**src/rtl/e203_exu_bjp_rslv_pkg.sv**
```systemverilog
// Shared widths, FSM encoding and mispredict helper for the BJP commit resolver.
package e203_exu_bjp_rslv_pkg;

  localparam int PC_W_DFLT  = 32;
  localparam int CNT_W_DFLT = 16;

  typedef enum logic {
    ST_IDLE  = 1'b0,
    ST_FLUSH = 1'b1
  } rslv_state_e;

  function automatic logic is_mispred(input logic bjp, input logic prdt, input logic rslv);
    return bjp & (prdt ^ rslv);
  endfunction

endpackage

```
**src/rtl/e203_exu_bjp_rslv_if.sv**
```systemverilog
// Commit-side, CSR, IFU flush and perf-counter signals of the BJP commit resolver.
interface e203_exu_bjp_rslv_if #(
  parameter int PC_W  = 32,
  parameter int CNT_W = 16
);
  logic             cmt_i_valid;
  logic             cmt_i_ready;
  logic             cmt_i_bjp;
  logic             cmt_i_mret;
  logic             cmt_i_dret;
  logic             cmt_i_fencei;
  logic             cmt_i_prdt;
  logic             cmt_i_rslv;
  logic             cmt_i_rv32;
  logic [PC_W-1:0]  cmt_i_pc;
  logic [PC_W-1:0]  cmt_i_imm;
  logic [PC_W-1:0]  csr_epc_r;
  logic [PC_W-1:0]  csr_dpc_r;
  logic             flush_req;
  logic             flush_ack;
  logic [PC_W-1:0]  flush_add_op1;
  logic [PC_W-1:0]  flush_add_op2;
  logic             flush_busy;
  logic [CNT_W-1:0] mispred_cnt;
  logic             mispred_clr;

  modport master (
    output cmt_i_valid, cmt_i_bjp, cmt_i_mret, cmt_i_dret, cmt_i_fencei,
           cmt_i_prdt, cmt_i_rslv, cmt_i_rv32, cmt_i_pc, cmt_i_imm,
           csr_epc_r, csr_dpc_r, flush_ack, mispred_clr,
    input  cmt_i_ready, flush_req, flush_add_op1, flush_add_op2,
           flush_busy, mispred_cnt
  );

  modport slave (
    input  cmt_i_valid, cmt_i_bjp, cmt_i_mret, cmt_i_dret, cmt_i_fencei,
           cmt_i_prdt, cmt_i_rslv, cmt_i_rv32, cmt_i_pc, cmt_i_imm,
           csr_epc_r, csr_dpc_r, flush_ack, mispred_clr,
    output cmt_i_ready, flush_req, flush_add_op1, flush_add_op2,
           flush_busy, mispred_cnt
  );

endinterface

```
**src/rtl/e203_exu_bjp_rslv_tgt.sv**
```systemverilog
// Redirect target selection: flush decision and adder operands, dret > mret > fencei > branch.
// Purely combinational.
module e203_exu_bjp_rslv_tgt
  import e203_exu_bjp_rslv_pkg::*;
#(
  parameter int PC_W = PC_W_DFLT
) (
  input  logic            i_bjp,
  input  logic            i_mret,
  input  logic            i_dret,
  input  logic            i_fencei,
  input  logic            i_prdt,
  input  logic            i_rslv,
  input  logic            i_rv32,
  input  logic [PC_W-1:0] i_pc,
  input  logic [PC_W-1:0] i_imm,
  input  logic [PC_W-1:0] i_epc,
  input  logic [PC_W-1:0] i_dpc,
  output logic            o_need_flush,
  output logic            o_mispred,
  output logic [PC_W-1:0] o_op1,
  output logic [PC_W-1:0] o_op2
);

  logic [PC_W-1:0] w_ilen;

  assign w_ilen       = i_rv32 ? PC_W'(4) : PC_W'(2);
  assign o_mispred    = is_mispred(i_bjp, i_prdt, i_rslv);
  assign o_need_flush = i_dret | i_mret | i_fencei | o_mispred;

  always_comb begin
    o_op1 = i_pc;
    o_op2 = '0;
    if (i_dret) begin
      o_op1 = i_dpc;
    end else if (i_mret) begin
      o_op1 = i_epc;
    end else if (i_fencei) begin
      o_op2 = w_ilen;
    end else if (o_mispred) begin
      // Resolved taken jumps to pc+imm; resolved not-taken falls through.
      o_op2 = i_rslv ? i_imm : w_ilen;
    end
  end

endmodule

```
**src/rtl/e203_exu_bjp_rslv.sv**
```systemverilog
// Commit-stage flush resolver: registers a redirect one cycle after a flushing commit and
// holds it (ready low, commits ignored) until the IFU acks; also counts branch mispredicts.
module e203_exu_bjp_rslv
  import e203_exu_bjp_rslv_pkg::*;
#(
  parameter int PC_W  = PC_W_DFLT,
  parameter int CNT_W = CNT_W_DFLT
) (
  input  logic                  clk,
  input  logic                  rst,
  e203_exu_bjp_rslv_if.slave    bus
);

  rslv_state_e      r_state;
  logic [PC_W-1:0]  r_op1;
  logic [PC_W-1:0]  r_op2;
  logic [CNT_W-1:0] r_cnt;

  logic             w_accept;
  logic             w_need_flush;
  logic             w_mispred;
  logic [PC_W-1:0]  w_op1;
  logic [PC_W-1:0]  w_op2;

  e203_exu_bjp_rslv_tgt #(.PC_W(PC_W)) u_tgt (
    .i_bjp        (bus.cmt_i_bjp),
    .i_mret       (bus.cmt_i_mret),
    .i_dret       (bus.cmt_i_dret),
    .i_fencei     (bus.cmt_i_fencei),
    .i_prdt       (bus.cmt_i_prdt),
    .i_rslv       (bus.cmt_i_rslv),
    .i_rv32       (bus.cmt_i_rv32),
    .i_pc         (bus.cmt_i_pc),
    .i_imm        (bus.cmt_i_imm),
    .i_epc        (bus.csr_epc_r),
    .i_dpc        (bus.csr_dpc_r),
    .o_need_flush (w_need_flush),
    .o_mispred    (w_mispred),
    .o_op1        (w_op1),
    .o_op2        (w_op2)
  );

  assign w_accept          = bus.cmt_i_valid & (r_state == ST_IDLE);
  assign bus.cmt_i_ready   = (r_state == ST_IDLE);
  assign bus.flush_req     = (r_state == ST_FLUSH);
  assign bus.flush_busy    = (r_state == ST_FLUSH);
  assign bus.flush_add_op1 = r_op1;
  assign bus.flush_add_op2 = r_op2;
  assign bus.mispred_cnt   = r_cnt;

  always_ff @(posedge clk or posedge rst) begin
    if (rst) begin
      r_state <= ST_IDLE;
      r_op1   <= '0;
      r_op2   <= '0;
    end else begin
      case (r_state)
        ST_IDLE: begin
          if (w_accept && w_need_flush) begin
            r_state <= ST_FLUSH;
            r_op1   <= w_op1;
            r_op2   <= w_op2;
          end
        end
        ST_FLUSH: begin
          if (bus.flush_ack) begin
            r_state <= ST_IDLE;
          end
        end
        default: r_state <= ST_IDLE;
      endcase
    end
  end

  // Clear wins over a concurrent increment; the count sticks at all-ones.
  always_ff @(posedge clk or posedge rst) begin
    if (rst) begin
      r_cnt <= '0;
    end else if (bus.mispred_clr) begin
      r_cnt <= '0;
    end else if (w_accept && w_mispred && !(&r_cnt)) begin
      r_cnt <= r_cnt + 1'b1;
    end
  end

endmodule

```
**src/flat_wrapper.sv**
```systemverilog
// flat-port wrapper written by rule: the top's interface ports become plain ports
module e203_exu_bjp_rslv_flat import e203_exu_bjp_rslv_pkg::*;
#(
  parameter int PC_W  = PC_W_DFLT,
  parameter int CNT_W = CNT_W_DFLT
)
  (clk, rst, bus_cmt_i_valid, bus_cmt_i_bjp, bus_cmt_i_mret, bus_cmt_i_dret, bus_cmt_i_fencei, bus_cmt_i_prdt, bus_cmt_i_rslv, bus_cmt_i_rv32, bus_cmt_i_pc, bus_cmt_i_imm, bus_csr_epc_r, bus_csr_dpc_r, bus_flush_ack, bus_mispred_clr, bus_cmt_i_ready, bus_flush_req, bus_flush_add_op1, bus_flush_add_op2, bus_flush_busy, bus_mispred_cnt);
  e203_exu_bjp_rslv_if #(.PC_W(PC_W), .CNT_W(CNT_W)) bus_i ();
  input  logic clk;
  input  logic rst;
  input wire logic [$bits(bus_i.cmt_i_valid)-1:0] bus_cmt_i_valid;
  input wire logic [$bits(bus_i.cmt_i_bjp)-1:0] bus_cmt_i_bjp;
  input wire logic [$bits(bus_i.cmt_i_mret)-1:0] bus_cmt_i_mret;
  input wire logic [$bits(bus_i.cmt_i_dret)-1:0] bus_cmt_i_dret;
  input wire logic [$bits(bus_i.cmt_i_fencei)-1:0] bus_cmt_i_fencei;
  input wire logic [$bits(bus_i.cmt_i_prdt)-1:0] bus_cmt_i_prdt;
  input wire logic [$bits(bus_i.cmt_i_rslv)-1:0] bus_cmt_i_rslv;
  input wire logic [$bits(bus_i.cmt_i_rv32)-1:0] bus_cmt_i_rv32;
  input wire logic [$bits(bus_i.cmt_i_pc)-1:0] bus_cmt_i_pc;
  input wire logic [$bits(bus_i.cmt_i_imm)-1:0] bus_cmt_i_imm;
  input wire logic [$bits(bus_i.csr_epc_r)-1:0] bus_csr_epc_r;
  input wire logic [$bits(bus_i.csr_dpc_r)-1:0] bus_csr_dpc_r;
  input wire logic [$bits(bus_i.flush_ack)-1:0] bus_flush_ack;
  input wire logic [$bits(bus_i.mispred_clr)-1:0] bus_mispred_clr;
  output wire logic [$bits(bus_i.cmt_i_ready)-1:0] bus_cmt_i_ready;
  output wire logic [$bits(bus_i.flush_req)-1:0] bus_flush_req;
  output wire logic [$bits(bus_i.flush_add_op1)-1:0] bus_flush_add_op1;
  output wire logic [$bits(bus_i.flush_add_op2)-1:0] bus_flush_add_op2;
  output wire logic [$bits(bus_i.flush_busy)-1:0] bus_flush_busy;
  output wire logic [$bits(bus_i.mispred_cnt)-1:0] bus_mispred_cnt;
  assign bus_i.cmt_i_valid = bus_cmt_i_valid;
  assign bus_i.cmt_i_bjp = bus_cmt_i_bjp;
  assign bus_i.cmt_i_mret = bus_cmt_i_mret;
  assign bus_i.cmt_i_dret = bus_cmt_i_dret;
  assign bus_i.cmt_i_fencei = bus_cmt_i_fencei;
  assign bus_i.cmt_i_prdt = bus_cmt_i_prdt;
  assign bus_i.cmt_i_rslv = bus_cmt_i_rslv;
  assign bus_i.cmt_i_rv32 = bus_cmt_i_rv32;
  assign bus_i.cmt_i_pc = bus_cmt_i_pc;
  assign bus_i.cmt_i_imm = bus_cmt_i_imm;
  assign bus_i.csr_epc_r = bus_csr_epc_r;
  assign bus_i.csr_dpc_r = bus_csr_dpc_r;
  assign bus_i.flush_ack = bus_flush_ack;
  assign bus_i.mispred_clr = bus_mispred_clr;
  assign bus_cmt_i_ready = bus_i.cmt_i_ready;
  assign bus_flush_req = bus_i.flush_req;
  assign bus_flush_add_op1 = bus_i.flush_add_op1;
  assign bus_flush_add_op2 = bus_i.flush_add_op2;
  assign bus_flush_busy = bus_i.flush_busy;
  assign bus_mispred_cnt = bus_i.mispred_cnt;
  e203_exu_bjp_rslv #(.PC_W(PC_W), .CNT_W(CNT_W)) u_core (.clk(clk), .rst(rst), .bus(bus_i));
endmodule
```
**config.mk**
```make
export PLATFORM = ihp-sg13g2
export DESIGN_NAME = e203_exu_bjp_rslv_flat
export DESIGN_NICKNAME = d
export VERILOG_FILES = /design/src/rtl/e203_exu_bjp_rslv_pkg.sv /design/src/rtl/e203_exu_bjp_rslv_if.sv /design/src/rtl/e203_exu_bjp_rslv_tgt.sv /design/src/rtl/e203_exu_bjp_rslv.sv /design/src/flat_wrapper.sv
export SDC_FILE = /design/constraint.sdc
export NUM_CORES = 1
export LEC_CHECK = 0
export BUFFER_PORTS_ARGS = -buffer_cell sg13g2_buf_2
export CORE_UTILIZATION = 44
export CTS_BUF_LIST = sg13g2_buf_16
export DETAILED_ROUTE_END_ITERATION = 6
export PLACE_DENSITY = 0.83
export SYNTH_ARGS = -nofsm -noshare
export SYNTH_HDL_FRONTEND = slang
export SYNTH_SLANG_ARGS = --single-unit
```
**constraint.sdc**
```tcl
create_clock -name clk -period 1.98 [get_ports clk]
set_clock_uncertainty 0.15 [all_clocks]
set_input_delay 0.099 -clock clk [delete_from_list [all_inputs] [get_ports clk]]
set_output_delay 0.099 -clock clk [all_outputs]
set_load 0.03 [all_outputs]
```
==> flow_summary.ini <==
[status]
outcome = finished with violations
violations = max-fanout violations

[yosys]
yosysSeqAreaShare_pct = 50.0
ys_ff_latch = 81
syn_nets = 618
yosys_warnings = 1
syn-instance-count = 478
ys_types = 32
synthesis.area_mm2 = 0.00793
syn_area_per_cell_um2 = 16.6

[floorplanning]
die_y_um = 169
fp.dieArea_mm2 = 0.0287
coreArea_mm2 = 0.0177
io_pins = 223
start_util_pct = 44.8
dieWidth_um = 169
rows = 35
taps = 0

[cts]
worstSkewPairLatency_ps = 210
post_cts_resize_count = 0
htreeDepth = 4
cts_tree = built
cts_buffers = 17
path_clk_slew_ps = 30
cts_setup_buffers = 0
ctsRootBufferMaster = buf_16
clockBufferDepth = 2
clock-sinks = 81

[route]
drc = 0
postRouteWirelength_um = 20900
wl_per_cell_um = 26.7
ant_nets = 0
vias_per_cell = 5.57
drtIter0Drc = 259
first_pass_iters = 4
vias = 4365

[worst_setup_path]
reg2reg_to = u_core.bus.flush_add_op2[30]$_DFFE_PP0P_
r2r_setup_slack_ps = 380
path_class = reg2reg
cp.arrival_ps = 1510
critPathCaptureType = flip-flop
r2r_cells = 7
cp_slowest_stage_delay_ps = 320
worstPathRequired_ps = 1890
critPathLaunchType = flip-flop
crit_slowest_cell = nor4_2
cpMostUsedCell = buf_1
critPathMaxFanout = 8
crit_chain = nand3b_1 -> buf_1 -> nor4_2 -> buf_2 -> buf_1 -> nand2_1 -> o21ai_1
worstReg2RegStart = u_core.bus.flush_busy$_DFF_PP0_
critPathLaunch = u_core.bus.flush_busy$_DFF_PP0_

[global_routing]
grt_max_degree = 17
grt_antenna_before_repair = 0
grt_overflow = 0
metal2_usage_pct = 24.0
gr-usage-metal4_pct = 0.318
grt_pass1_wl_um = 31600
top_usage_layer = Metal2
grt_pass1_vias = 4612
track_usage_pct = 9.84
grt_use_metal3_pct = 15.9

[timing]
drv_fanout = 1
grt_setup_unrepaired = false
slew_violations = 0
finalSetupTns_ps = 0
min_period_over_period_pct = 80.7
setup_viol = 0
hold_viol = 0
fmax_mhz = 626
hold_slack_ps = 20.2
relSlewSlack_pct = 87.0
tightestPinTransition_ps = 327
min_period_ps = 1600

[placement]
place_congestion = 0.633
hpwlAfterDp_um = 16800
port-buffer-count = 222

[final_layout]
diodes = 0
final_common_cell = buf_2
drive_gt1_share_pct = 32.4
layout.nets = 911
final_cell_mix = buf_2, dfrbpq_1, nand2_1, o21ai_1, inv_1
flow.area_growth_from_synthesis_pct = 41.5

[hold_path]
hold_path.class = in2reg
min_to = u_core.bus.flush_add_op1[4]$_DFFE_PP0P_
worstHoldPathCells = 4
min-delay-start = bus_csr_dpc_r[4]

[job]
maxCapViolCount = 0

[power]
powerDensity_mw_per_mm2 = 477
vdd_ir_drop_max_mv = 8.18
leakage_nw = 498
==> report_power, final <==
part	switching (W)	total [W]	internal, W
clock	0.000539	0.00180	0.00126
sequential	0.0000860	0.00262	0.00253
combinational	0.000513	0.000945	0.000432
total	0.00114	0.00536	0.00422
==> how the worst max path moves through the flow <==
stage | cells after the start | endpoint
after floorplan | 1 | u_core.bus.flush_add_op1[0]$_DFFE_PP0P_
after global placement | 7 | u_core.bus.flush_add_op1[29]$_DFFE_PP0P_
after detailed placement | 7 | u_core.bus.flush_add_op2[30]$_DFFE_PP0P_
after CTS | 7 | u_core.bus.flush_add_op2[28]$_DFFE_PP0P_
after global routing | 7 | u_core.bus.flush_add_op2[30]$_DFFE_PP0P_
final | 7 | u_core.bus.flush_add_op2[30]$_DFFE_PP0P_
==> sequential cells by signal (all words and copies together) (netlist names) <==
signal and cells:
u_core.bus.mispred_cnt 16, u_core.bus.flush_add_op2 32, u_core.bus.flush_busy 1, u_core.bus.flush_add_op1 32
==> stage by stage <==
step	cell area [µm²]	std cells	util (%)	setup slack, ps	total power (W)
2_1_floorplan	7930	478	-	119	0.00322
3_3_place_gp	9850	720	55.6	460	0.00352
3_5_place_dp	9850	720	55.6	410	0.00354
4_1_cts	11200	784	63.4	401	0.00539
5_1_grt	11200	784	63.4	229	0.00553
6_report	11200	784	63.4	383	0.00536
==> logic make-up (layout without fill, tap and decap cells) <==
family | Yosys count | count (layout) | share of synthesized area, %
simple gates | 164 | 164 | 18.3
xor+xnor | 1 | 1 | 0.183
flops | 81 | 81 | 50.0
compound gates | 116 | 116 | 13.4
buf+inv | 78 | 384 | 9.35
mux | 38 | 38 | 8.78
==> per-layer routing <==
| layer | routed length [µm] | up-vias |
|---|---|---|
| Metal4 | 699 | 0 |
| Metal2 | 10700 | 1988 |
| Metal5 | 0 | - |
| Metal1 | - | 2268 |
| Metal3 | 9490 | 109 |
==> critical path: cells and delay by family (launching register included) <==
| family | cells | cell delay (ps) |
|---|---|---|
| compound gates | 1 | 60 |
| buf+inv | 3 | 510 |
| flops | 1 | 210 |
| simple gates | 3 | 520 |
==> cell usage after synthesis <==
master         number  area [µm²]
a21o_1              1        12.7
nor4_1              7        76.2
nor2_1              8        58.1
nor2b_1            41         372
buf_4               2        29.0
and2_1              1        9.07
or2_1               4        36.3
nand4_1             6        65.3
a21oi_1            46         417
nand2_1            67         486
or4_2               1        16.3
o21ai_1            67         608
inv_1              44         240
buf_16              4         181
dlygate4sd2_1       3        43.5
nor3_2              1        16.3
nand3b_1            1        12.7
and3_1              3        38.1
and4_1              4        58.1
a22oi_1             2        21.7
buf_2               1        9.07
buf_8               4        94.3
nand2_2             1        10.9
dfrbpq_1           81        3970
xnor2_1             1        14.5
nor3_1             11        99.8
mux2_2              4        79.8
mux2_1             34         617
nor4_2              2        43.5
nand2b_1            2        18.1
buf_1              20         145
nand3_1             4        36.3
==> layout make-up <==
type	count	area, µm²
Clock buffer	17	771
Clock inverter	15	81.6
Fill cell	874	6490
Inverter	44	240
Multi-Input combinational cell	319	3220
Sequential cell	81	3970
Timing Repair Buffer	308	2940
==> what timing repair did <==
action                                 CTS  global route
endpoints found under the hold margin   33             0
setup endpoints to repair                0             0
hold buffers                            32             0
(Power assumes the default switching activity.)
